### src/rtl/asi_rw_arb_if.sv
// Request/grant bundle between the read/write requesters and the user-memory-port arbiter.
interface asi_rw_arb_if;
  logic       m_arff_rvalid;
  logic       m_rbusy;
  logic       m_rlast;
  logic       rgranted;
  logic       m_awff_rvalid;
  logic       m_wbusy;
  logic       m_wlast;
  logic       wgranted;
  logic [1:0] arb_owner;

  modport master (
    output m_arff_rvalid, m_rbusy, m_rlast, m_awff_rvalid, m_wbusy, m_wlast,
    input  rgranted, wgranted, arb_owner
  );

  modport slave (
    input  m_arff_rvalid, m_rbusy, m_rlast, m_awff_rvalid, m_wbusy, m_wlast,
    output rgranted, wgranted, arb_owner
  );
endinterface

### src/rtl/asi_rw_arb.sv
// Read/write arbiter for the shared user memory port. A grant is held for a whole burst;
// the policy (round-robin, read priority, write priority) only matters on a tie.
module asi_rw_arb #(
  parameter int unsigned ARB_MODE = 0
) (
  input logic         usr_clk,
  input logic         usr_reset_n,
  asi_rw_arb_if.slave bus
);

  typedef enum logic [1:0] {
    StIdle = 2'b00,
    StRGnt = 2'b01,
    StWGnt = 2'b10
  } state_e;

  localparam logic SideRead  = 1'b0;
  localparam logic SideWrite = 1'b1;

  state_e state_q;
  logic   last_served_q;

  // Next owner from the request pair; last_w is the side that most recently finished.
  // Any mode other than 1 or 2 falls back to round-robin.
  function automatic state_e pick(input logic rreq, input logic wreq, input logic last_w);
    state_e nxt;
    if (rreq && wreq) begin
      if (ARB_MODE == 1)      nxt = StRGnt;
      else if (ARB_MODE == 2) nxt = StWGnt;
      else                    nxt = (last_w == SideWrite) ? StRGnt : StWGnt;
    end else if (rreq) begin
      nxt = StRGnt;
    end else if (wreq) begin
      nxt = StWGnt;
    end else begin
      nxt = StIdle;
    end
    return nxt;
  endfunction

  always_ff @(posedge usr_clk or negedge usr_reset_n) begin
    if (!usr_reset_n) begin
      state_q       <= StIdle;
      last_served_q <= SideWrite;
    end else begin
      unique case (state_q)
        StIdle: begin
          state_q <= pick(bus.m_arff_rvalid, bus.m_awff_rvalid, last_served_q);
        end
        // Activity on the non-granted side is ignored while a burst is owned.
        StRGnt: begin
          if (bus.m_rbusy && bus.m_rlast) begin
            last_served_q <= SideRead;
            state_q       <= pick(bus.m_arff_rvalid, bus.m_awff_rvalid, SideRead);
          end else if (!bus.m_rbusy && !bus.m_arff_rvalid) begin
            state_q <= StIdle;
          end
        end
        StWGnt: begin
          if (bus.m_wbusy && bus.m_wlast) begin
            last_served_q <= SideWrite;
            state_q       <= pick(bus.m_arff_rvalid, bus.m_awff_rvalid, SideWrite);
          end else if (!bus.m_wbusy && !bus.m_awff_rvalid) begin
            state_q <= StIdle;
          end
        end
        default: state_q <= StIdle;
      endcase
    end
  end

  // Outputs decode the state register only, so no input reaches them combinationally.
  assign bus.rgranted  = (state_q == StRGnt);
  assign bus.wgranted  = (state_q == StWGnt);
  assign bus.arb_owner = state_q;

endmodule
### src/flat_wrapper.sv
// flat-port wrapper written by rule: the top's interface ports become plain ports
module asi_rw_arb_flat 
#(
  parameter int unsigned ARB_MODE = 0
)
  (usr_clk, usr_reset_n, bus_m_arff_rvalid, bus_m_rbusy, bus_m_rlast, bus_m_awff_rvalid, bus_m_wbusy, bus_m_wlast, bus_rgranted, bus_wgranted, bus_arb_owner);
  asi_rw_arb_if bus_i ();
  input logic usr_clk;
  input logic usr_reset_n;
  input wire logic [$bits(bus_i.m_arff_rvalid)-1:0] bus_m_arff_rvalid;
  input wire logic [$bits(bus_i.m_rbusy)-1:0] bus_m_rbusy;
  input wire logic [$bits(bus_i.m_rlast)-1:0] bus_m_rlast;
  input wire logic [$bits(bus_i.m_awff_rvalid)-1:0] bus_m_awff_rvalid;
  input wire logic [$bits(bus_i.m_wbusy)-1:0] bus_m_wbusy;
  input wire logic [$bits(bus_i.m_wlast)-1:0] bus_m_wlast;
  output wire logic [$bits(bus_i.rgranted)-1:0] bus_rgranted;
  output wire logic [$bits(bus_i.wgranted)-1:0] bus_wgranted;
  output wire logic [$bits(bus_i.arb_owner)-1:0] bus_arb_owner;
  assign bus_i.m_arff_rvalid = bus_m_arff_rvalid;
  assign bus_i.m_rbusy = bus_m_rbusy;
  assign bus_i.m_rlast = bus_m_rlast;
  assign bus_i.m_awff_rvalid = bus_m_awff_rvalid;
  assign bus_i.m_wbusy = bus_m_wbusy;
  assign bus_i.m_wlast = bus_m_wlast;
  assign bus_rgranted = bus_i.rgranted;
  assign bus_wgranted = bus_i.wgranted;
  assign bus_arb_owner = bus_i.arb_owner;
  asi_rw_arb #(.ARB_MODE(ARB_MODE)) u_core (.usr_clk(usr_clk), .usr_reset_n(usr_reset_n), .bus(bus_i));
endmodule
### config.mk
export PLATFORM = asap7
export DESIGN_NAME = asi_rw_arb_flat
export DESIGN_NICKNAME = d
export VERILOG_FILES = /design/src/rtl/asi_rw_arb_if.sv /design/src/rtl/asi_rw_arb.sv /design/src/flat_wrapper.sv
export SDC_FILE = /design/constraint.sdc
export NUM_CORES = 1
export LEC_CHECK = 0
export ABC_AREA = 0
export BUFFER_PORTS_ARGS = -buffer_cell BUFx4_ASAP7_75t_R
export CAP_MARGIN = 20
export CORE_AREA = 1 1 5.1 5.3
export CORNER = TC
export CTS_BUF_LIST = BUFx8_ASAP7_75t_R
export DETAILED_ROUTE_END_ITERATION = 7
export DIE_AREA = 0 0 6.1 6.3
export GPL_ROUTABILITY_DRIVEN = 0
export PLACE_DENSITY = 0.49
export SLEW_MARGIN = 20
export SYNTH_ARGS = -nofsm -noshare
export SYNTH_HDL_FRONTEND = slang
export SYNTH_SLANG_ARGS = --single-unit
### constraint.sdc
# times in ps, capacitances in fF
create_clock -name usr_clk -period 190 [get_ports usr_clk]
set_clock_uncertainty 10 [all_clocks]
set_input_delay 38 -clock usr_clk [delete_from_list [all_inputs] [get_ports usr_clk]]
set_output_delay 38 -clock usr_clk [all_outputs]
set_load 10 [all_outputs]
Word level (Yosys, flattened, before mapping)
Cells that the tools add are included.
Operators by class
  $add $sub $neg: 0
  $mul: 0
  div/mod/pow operators: 0
  magnitude comparators: 0
  eq/ne operators: 6
  shift-type cells: 0
  multiplexer cells: 14
  bitwise gates (word level): 0
  reduce and logical (&&, ||, !) cells: 13
Operator list (count)
  $mux 2: 10
  $ne 3x1->1 const B: 2
  $pmux 2 s3: 1
  $logic_and 1x1->1: 5
  $logic_not 1->1: 4
  $ne 2x1->1 const B: 2
  $reduce_and 3->1: 1
  $eq 2x1->1 const B: 1
  $eq 2x2->1 const B: 1
  $logic_not 2->1: 1
  $mux 1: 2
  $pmux 1 s2: 1
  $reduce_and 2->1: 1
  $reduce_bool 2->1: 1
Storage, ports and cells
  flip-flop bits (word level): 3
  bits in latches: 0
  RAM bits: 0
  memory bits (read-only): 0
  input port bits: 8
  output and inout port bits: 4
  word-level logic and storage cells: 35
  memories: 0

Logic depth before layout (Yosys ltp)
Gate-level depths: netlist (run 1).
  depth in word-level cells: 5
  gate-level depth with buffers: 4
  gate-level depth less buffers: 4

Least setup slack after synthesis (run 1)
OpenSTA, ideal clock, no wires.
  path kind: flip-flop to flip-flop
  start point: reg u_core.state_q[1], in the netlist u_core.bus.arb_owner[1]
  end point: reg u_core.state_q[0], in the netlist u_core.bus.arb_owner[0]
  library setup time: 21.7 ps
  data arrival time: 207.5 ps
  required time: 158.3 ps
  setup slack: -49.2 ps
  cell stages (with the launch flop): 5
  buffers on the path: 0
  period minus slack after synthesis: 239.2 ps
  cells stage by stage: DFFASRHQNx1 INVx2 AND2x4 AO221x1 AO32x2
Between the ends
  word-level cells in the longest chain between the ends: 3
  elaborated cells on any way between the ends: 7
  those cells by class: eq/ne: 4; mux: 1; reduce/logical: 2
Ends and longest elaborated chain
  from (decl): line asi_rw_arb.sv:20  | state_e state_q;
  from (signal assigned): line asi_rw_arb.sv:43  | state_q <= StIdle;
  from (signal assigned): line asi_rw_arb.sv:48  | state_q <= pick(bus.m_arff_rvalid, bus.m_awff_rvalid, last_served_q);
  from (signal assigned): line asi_rw_arb.sv:54  | state_q <= pick(bus.m_arff_rvalid, bus.m_awff_rvalid, SideRead);
  $eq 2x2->1 *
  named net bus_wgranted: line flat_wrapper.sv:17  | output wire logic [$bits(bus_i.wgranted)-1:0] bus_wgranted;
  $ne 3x1->1 (no line)
  $reduce_and 2->1 (no line)
Mark *: on every way through the listed nets, which the timed path passes. The rest lies on a longest branch.
A chain may end at the register's enable or synchronous reset.

Final worst setup path (run 1)
  start point: reg u_core.state_q[1], in the netlist u_core.bus.arb_owner[1]
  end point: out bus_wgranted
Between the ends
  word-level cells in the longest chain between the ends: 1
Ends and longest elaborated chain
  $eq 2x2->1: line asi_rw_arb.sv:74  | assign bus.wgranted = (state_q == StWGnt);
  to (decl): line flat_wrapper.sv:17
No other way between the ends.

==> results of run 1 <==
-- flip-flops by register name (all words and copies together), names as in the netlist --
| name | cells |
|---|---|
| u_core.bus.arb_owner | 2 |
| u_core.last_served_q | 1 |
-- cells by family after synthesis --
kind of cell | synth area share
other | 0.0128
and+or+nand+nor | 0.345
DFF | 0.332
buffers and inverters | 0.0809
AOI/OAI and AO/OA | 0.230
-- cells in the final DEF (no fill, tap or decap) --
master / instances
BUFx3: 9
BUFx4: 8
INVx1: 4
AND2x4: 3
NOR2x1: 3
BUFx8: 3
BUFx12f: 3
DFFASRHQNx1: 3
TIEHIx1: 3
OA211x2: 2
OR3x1: 2
AO21x1: 2
BUFx2: 2
INVx4: 1
INVx3: 1
AND4x1: 1
AO221x1: 1
OR2x2: 1
NAND2x1: 1
OA21x2: 1
AO32x2: 1
AND3x1: 1
BUFx6f: 1
-- worst min-delay path, delay by kind of cell --
| family | cells | cell delay (ps) |
|---|---|---|
| buf+inv | 3 | 55 |
-- power breakdown --
group,switching [mW],total (mW),internal (mW)
registers,0.00870,0.0405,0.0318
logic,0.0926,0.208,0.115
clock network,0.0113,0.0652,0.0539
-- path summary, 6_finish.rpt --
kind                                           end
min                        u_core.bus.arb_owner[0]
max                                   bus_wgranted
max in group asynchronous     u_core.last_served_q
max reg2reg                u_core.bus.arb_owner[0]
min in group usr_clk       u_core.bus.arb_owner[1]
min reg2reg                   u_core.last_served_q
-- metrics by stage --
step	utilization	setup slack, ps
after floorplan	-	-41.7
after global placement	0.374	-26.2
after detailed placement	0.374	-22.6
after CTS	0.454	-36.7
after global routing	0.470	-42.1
final	0.470	-36.3
-- what timing repair did --
action | CTS | global route
setup buffers | 2 | 1
pin swaps | 3 | 2
endpoints found under the setup margin | 7 | 7
endpoints found under the hold margin | 3 | 0
hold buffers | 2 | 0
resized for setup | 9 | 1
-- routing by layer --
metal  routed length (um)  share of wire  vias to the layer above
M2                     29           0.37                      184
M5                      6          0.076                        0
M4                      4          0.051                        7
M7                      0              0                        -
M6                      0              0                        0
M3                     38           0.48                       20
M1                      -              -                      150
-- area by class of cell --
cell class / instances / area, sq um / area share
repair buffers: 23 / 2.68 / 0.348
multi-input cells: 19 / 2.03 / 0.263
flip-flops and latches: 3 / 1.14 / 0.147
well taps: 30 / 0.875 / 0.113
clock buffers: 3 / 0.525 / 0.0681
inverters: 5 / 0.292 / 0.0378
tie cells: 3 / 0.131 / 0.0170
clock inverters: 1 / 0.0437 / 0.00567
==> impl_metrics.toml, run 1 <==
[outcome]
status = "finished, violations left"
violations = "setup timing"

[worst_setup_path]
cp.depth = 4
ff2ff_setup_slack_ps = -31
critPathMaxStageDelay_ps = 62
cpLargestDelayFamily = "flip-flops"
startpoint = "u_core.bus.arb_owner[1]"
cp-start-kind = "register"
path_class = "register to primary output"
end_kind = "primary output"
rr_worst_depth = 4
slowest_stage = "DFFASRHQNx1"
path_cells = "BUFx3 -> INVx3 -> AND2x4 -> BUFx12f"
cp_num_buf_inv = 3
cp.required_ps = 142
arrival_ps = 178
path_max_fanout = 3
worstReg2RegStart = "u_core.bus.arb_owner[0]"

[layout]
areaGrowthSynthToFinish_pct = 125
diodes = 0
stdcell_count = 87
drive_gt1_frac = 0.632
nets = 66
fin_area_sq_um = 7.71
fillers = 94

[die]
fp.dieH_um = 6.30
ioPinCount = 12
fp.dieW_um = 6.10
rows = 15
dieArea_sq_um = 38.4
core_sq_um = 16.4
start_util = 0.209

[synthesis]
yosys.area.top_type = "DFFASRHQNx1"
syn_area_sq_um = 3.43
synth-async-reset-ratio = 1.00
ys_seq_elements = 3
ys_types = 18
synthCells = 28
yosysSeqAreaShare = 0.332
synthTopCellsByCount = "3 x DFFASRHQNx1, 3 x INVx1, 3 x NOR2x1"
postSynthAreaPerCell_sq_um = 0.122
ys_warn_count = 1
yosysTopAreaCellShare = 0.332
synth_area_leaders = "DFFASRHQNx1 33%, AND2x4 8.5%, NOR2x1 7.7%"
synth-main-ff-cell = "DFFASRHQNx1"

[global_route]
grtUsagem2 = 0.0553
grt_overflow = 0
grt_pass1_vias = 384
busiest_layer = "M2"
gr-usage-all-layers = 0.0292
grt_max_degree = 5
globalRoutem3Util = 0.0537
m4_usage = 0.0138
grt_pass1_wl_um = 140

[sta]
worstMarginPinSlew_ps = 52.8
fin_crit_sh = 1.19
timing.final.crit_period_ps = 226
relSlewSlack = 0.835
tns_ps = -185
fin_ws_ps = -36.3
hold-worst-slack_ps = 16.4
setup_violations = 7
fmax_mhz = 4420
hold_viol_final = 0
maxSlewViolCount = 0
rsz0062_at_grt = "yes"

[placement]
place_area_sq_um = 6.14
port-buffer-count = 11
dpl.hpwl_um = 67.1
place_inst = 78

[drt]
routed_wl_um = 79
route.detailed.drc = 0
drt-initial-drc-count = 3
vias = 361
viasPerCell = 4.15
drtPass1Iterations = 2
ant_nets = 0
avgRoutedWirePerCell_um = 0.908

[clock_network]
numClockSinks = 3
cts_made_buffers = 3
cts.htree.levels = 1
cts.clk_slew.worst_paths_ps = 9
cts_root_buffer = "BUFx8"
insertion_delay_ps = 40
clockBufferDepth = 2
cts_tree = "built"

[run]
drv_cap = 0

[power]
irDropWorstVdd_mv = 8.13
power_mw = 0.314
p_leak_nw = 7.34
power_density_mw_per_mm2 = 40700

[hold_path]
hold_class = "primary input to asynchronous set/reset pin"
No activity file was read; power rests on OpenSTA's default activity.
==> inputs of run 2 (changes only) <==
- PLACE_DENSITY: 0.49 -> 0.48
- clock period: 190 -> 230 ps (I/O delays scaled with it)
==> impl_metrics.toml, run 2 (synthesis results as in run 1) <==
[placement]
place_inst = 71
pre_cts_ws_ps = 9.99
port-buffer-count = 11
place_area_sq_um = 5.53
dpl.hpwl_um = 61.4

[drt]
viasPerCell = 4.05
route.detailed.drc = 0
ant_nets = 0
drtPass1Iterations = 2
drt-initial-drc-count = 4
avgRoutedWirePerCell_um = 0.963
vias = 324
routed_wl_um = 77

[sta]
worstMarginPinSlew_ps = 53.8
timing.final.crit_period_ps = 231
fin_ws_ps = -1.46
fin_crit_sh = 1.01
rsz0062_at_grt = "yes"
tns_ps = -1.46
maxSlewViolCount = 0
relSlewSlack = 0.832
fmax_mhz = 4320
setup_violations = 1
hold_viol_final = 0

[clock_network]
cts.clk_slew.worst_paths_ps = 9
cts.htree.levels = 1
cts_made_buffers = 3
clockBufferDepth = 2
cts_tree = "built"
insertion_delay_ps = 40
cts_root_buffer = "BUFx8"
numClockSinks = 3

[layout]
final_cell_mix = "9 x BUFx4, 4 x INVx1, 4 x BUFx3"
drive_gt1_frac = 0.580
areaGrowthSynthToFinish_pct = 101
diodes = 0
fin_area_sq_um = 6.90
final_common_cell = "BUFx4"
stdcell_count = 80
utilization = 0.420
fillers = 96
nets = 59
largest_register_ffs = 2

[worst_setup_path]
path_cells = "INVx4 -> AND2x4 -> BUFx12f"
cp.depth = 3
path_class = "register to primary output"
end_kind = "primary output"
path_max_fanout = 4
cp_num_buf_inv = 2
startpoint = "u_core.bus.arb_owner[0]"
cp.required_ps = 174
arrival_ps = 175
worstReg2RegStart = "u_core.bus.arb_owner[1]"
ff2ff_setup_slack_ps = 5
reg2reg_to = "u_core.bus.arb_owner[0]"
worstSetupEndpoint = "bus_rgranted"
cp-start-kind = "register"
cpLargestDelayFamily = "flip-flops"
slowest_stage = "DFFASRHQNx1"
rr_worst_depth = 4
critPathMaxStageDelay_ps = 75

[power]
p_switching_mw = 0.0892
power.share.clock = 0.227
p_leak_nw = 6.04
power_density_mw_per_mm2 = 34300
power_frac_seq = 0.157
pwr-share-comb = 0.616
p_sw_frac = 0.378
p_int_mw = 0.147
irDropWorstVdd_mv = 8.04

[global_route]
busiest_layer = "M3"
globalRoutem3Util = 0.0496
gr-usage-all-layers = 0.0277
grt_overflow = 0
m4_usage = 0.0149
grt_pass1_vias = 365
grt_max_degree = 6
grt_pass1_wl_um = 129
grtUsagem2 = 0.0451

[die]
core_sq_um = 16.4
rows = 15
fp.dieH_um = 6.30
dieArea_sq_um = 38.4
ioPinCount = 12
start_util = 0.209
fp.dieW_um = 6.10

[outcome]
status = "finished, violations left"
violations = "setup timing"

[hold_path]
hold_class = "primary input to asynchronous set/reset pin"

[run]
drv_cap = 0
-- run 2: metal layers --
metal / vias to the layer above / wire length, um
M4: 9 / 8
M3: 22 / 37
M6: 0 / 0
M2: 157 / 24
M1: 136 / -
M7: - / 0
M5: 0 / 7
-- run 2: worst min-delay path by stage --
stage | startpoint | end | slack (ps)
after floorplan | usr_reset_n | u_core.last_served_q | 9
after global placement | usr_reset_n | u_core.last_served_q | 34
after detailed placement | usr_reset_n | u_core.last_served_q | 34
after CTS | usr_reset_n | u_core.last_served_q | 6
after global routing | usr_reset_n | u_core.bus.arb_owner[0] | 7
final | usr_reset_n | u_core.last_served_q | 6
-- run 2: per-stage QoR --
| stage | hold slack, ps | total power, mW |
|---|---|---|
| CTS | 6.30 | 0.233 |
| detailed placement | 33.8 | 0.148 |
| floorplan | 9.33 | 0.121 |
| global route | 6.90 | 0.242 |
| global placement | 33.7 | 0.148 |
| finish | 6.03 | 0.236 |
-- run 2: power by group through the flow --
stage	combinational [mW]	clock (mW)	sequential, mW
final	0.146	0.0537	0.0370
after global routing	0.150	0.0547	0.0376
after CTS	0.142	0.0541	0.0378
after detailed placement	0.109	0	0.0385
after global placement	0.110	0	0.0386
after floorplan	0.0840	0	0.0372
-- run 2: timing repair --
action,in CTS,in global routing
pin swaps,1,0
gates resized for setup,7,0
hold buffers,1,0
setup endpoints to repair,2,3
hold endpoints to repair,3,0
setup buffers,3,1
-- run 2: cell type report --
class	instances	area, sq um	share of cell area
inverters	5	0.292	0.0423
clock buffers	3	0.525	0.0761
repair buffers	16	1.87	0.271
clock inverters	1	0.0437	0.00634
tie cells	3	0.131	0.0190
flip-flops and latches	3	1.14	0.165
well taps	30	0.875	0.127
multi-input cells	19	2.03	0.294
-- run 2: worst register-to-register path, stage by stage, from the launching register on --
cell and delay [ps]:
DFFASRHQNx1 75, BUFx3 32, OA211x2 37, AO221x1 31, AO32x2 35
==> inputs of run 3 (changes only) <==
- clock period: 230 -> 258 ps (I/O delays scaled with it)
==> impl_metrics.toml, run 3 (synthesis results as in run 1) <==
[die]
start_util = 0.209
rows = 15
fp.dieW_um = 6.10
dieArea_sq_um = 38.4
ioPinCount = 12
core_sq_um = 16.4
fp.dieH_um = 6.30

[sta]
fmax_mhz = 3940
fin_ws_ps = 4.07
timing.final.crit_period_ps = 254
rsz0062_at_grt = "no"
setup_violations = 0
tns_ps = 0
relSlewSlack = 0.803
fin_crit_sh = 0.984
maxSlewViolCount = 0
hold_viol_final = 0
worstMarginPinSlew_ps = 63.1

[global_route]
grt_max_degree = 7
grt_overflow = 0
grt_pass1_wl_um = 136
grt_pass1_vias = 351
gr-usage-all-layers = 0.0308

[clock_network]
cts_made_buffers = 3
clockBufferDepth = 2
cts.clk_slew.worst_paths_ps = 9
cts.htree.levels = 1
cts_root_buffer = "BUFx8"
numClockSinks = 3
cts_tree = "built"
insertion_delay_ps = 41

[worst_setup_path]
path_class = "register to primary output"
path_cells = "AND2x4 -> BUFx4"
cpLargestDelayFamily = "flip-flops"
slowest_stage = "DFFASRHQNx1"
end_kind = "primary output"
cp.required_ps = 196
arrival_ps = 192
cp_num_buf_inv = 1
critPathMaxStageDelay_ps = 80
cp-start-kind = "register"
path_max_fanout = 5

[layout]
fillers = 97
final_cell_mix = "10 x BUFx4, 4 x INVx1"
areaGrowthSynthToFinish_pct = 80.0
fin_area_sq_um = 6.17
utilization = 0.376
drive_gt1_frac = 0.543
final_common_cell = "BUFx4"
diodes = 0
nets = 55
largest_register_ffs = 2

[drt]
vias = 330
drt-initial-drc-count = 4
avgRoutedWirePerCell_um = 1.07
route.detailed.drc = 0
viasPerCell = 4.34
routed_wl_um = 81
ant_nets = 0
drtPass1Iterations = 2

[power]
irDropWorstVdd_mv = 8.10
p_leak_nw = 4.70
power_density_mw_per_mm2 = 29200

[placement]
dpl.hpwl_um = 64.3
port-buffer-count = 11
pre_cts_ws_ps = 36.9
place_area_sq_um = 5.51

[outcome]
status = "finished, final reports clean"

[run]
drv_cap = 0

[hold_path]
hold_class = "primary input to asynchronous set/reset pin"
-- run 3: cell types whose count changed in the layout (fill, tap and decap cells not counted), sizes merged --
cell,previous run,this run
BUF,19,15
-- run 3: path summary, 6_finish.rpt --
check                                        start                       to  slack [ps]  cells past startpoint
max                        u_core.bus.arb_owner[0]             bus_wgranted           4                      2
min                                    usr_reset_n  u_core.bus.arb_owner[0]          12                      2
max reg2reg                u_core.bus.arb_owner[0]  u_core.bus.arb_owner[0]          35                      4
min reg2reg                   u_core.last_served_q     u_core.last_served_q          74                      2
max in group asynchronous              usr_reset_n     u_core.last_served_q         207                      2
min in group usr_clk             bus_m_awff_rvalid  u_core.bus.arb_owner[1]          34                      2
-- run 3: power breakdown --
group	internal, mW	switching [mW]	total [mW]
Sequential	0.0234	0.0106	0.0341
Combinational	0.0436	0.0541	0.0977
Clock	0.0397	0.00880	0.0485
Total	0.107	0.0735	0.180
-- run 3: area by class of cell --
type	instances	area [sq um]	share of cell area
Multi-Input combinational cell	19	1.97	0.319
Timing Repair Buffer	12	1.21	0.196
Sequential cell	3	1.14	0.184
Tap cell	30	0.875	0.142
Clock buffer	3	0.525	0.0851
Inverter	5	0.277	0.0449
Tie cell	3	0.131	0.0213
Clock inverter	1	0.0437	0.00709
-- run 3: layer usage --
layer,track usage,wire (um),vias up
M1,-,-,128
M2,0.0462,23,167
M3,0.0594,40,25
M4,0.0138,7,10
M5,0.0326,9,0
M6,0,0,0
M7,0,0,-
-- run 3: through the flow --
stage,power [mW],hold slack [ps],instances
after floorplan,0.107,14.9,30
after global placement,0.131,39.8,71
after detailed placement,0.131,39.7,71
after CTS,0.181,11.5,76
after global routing,0.186,11.7,76
final,0.180,11.7,76
-- run 3: timing repair --
item | CTS | global route
resized for setup | 0 | 1
endpoints found under the hold margin | 3 | 0
endpoints found under the setup margin | 0 | 1
setup buffers | 0 | 0
hold buffers | 1 | 0
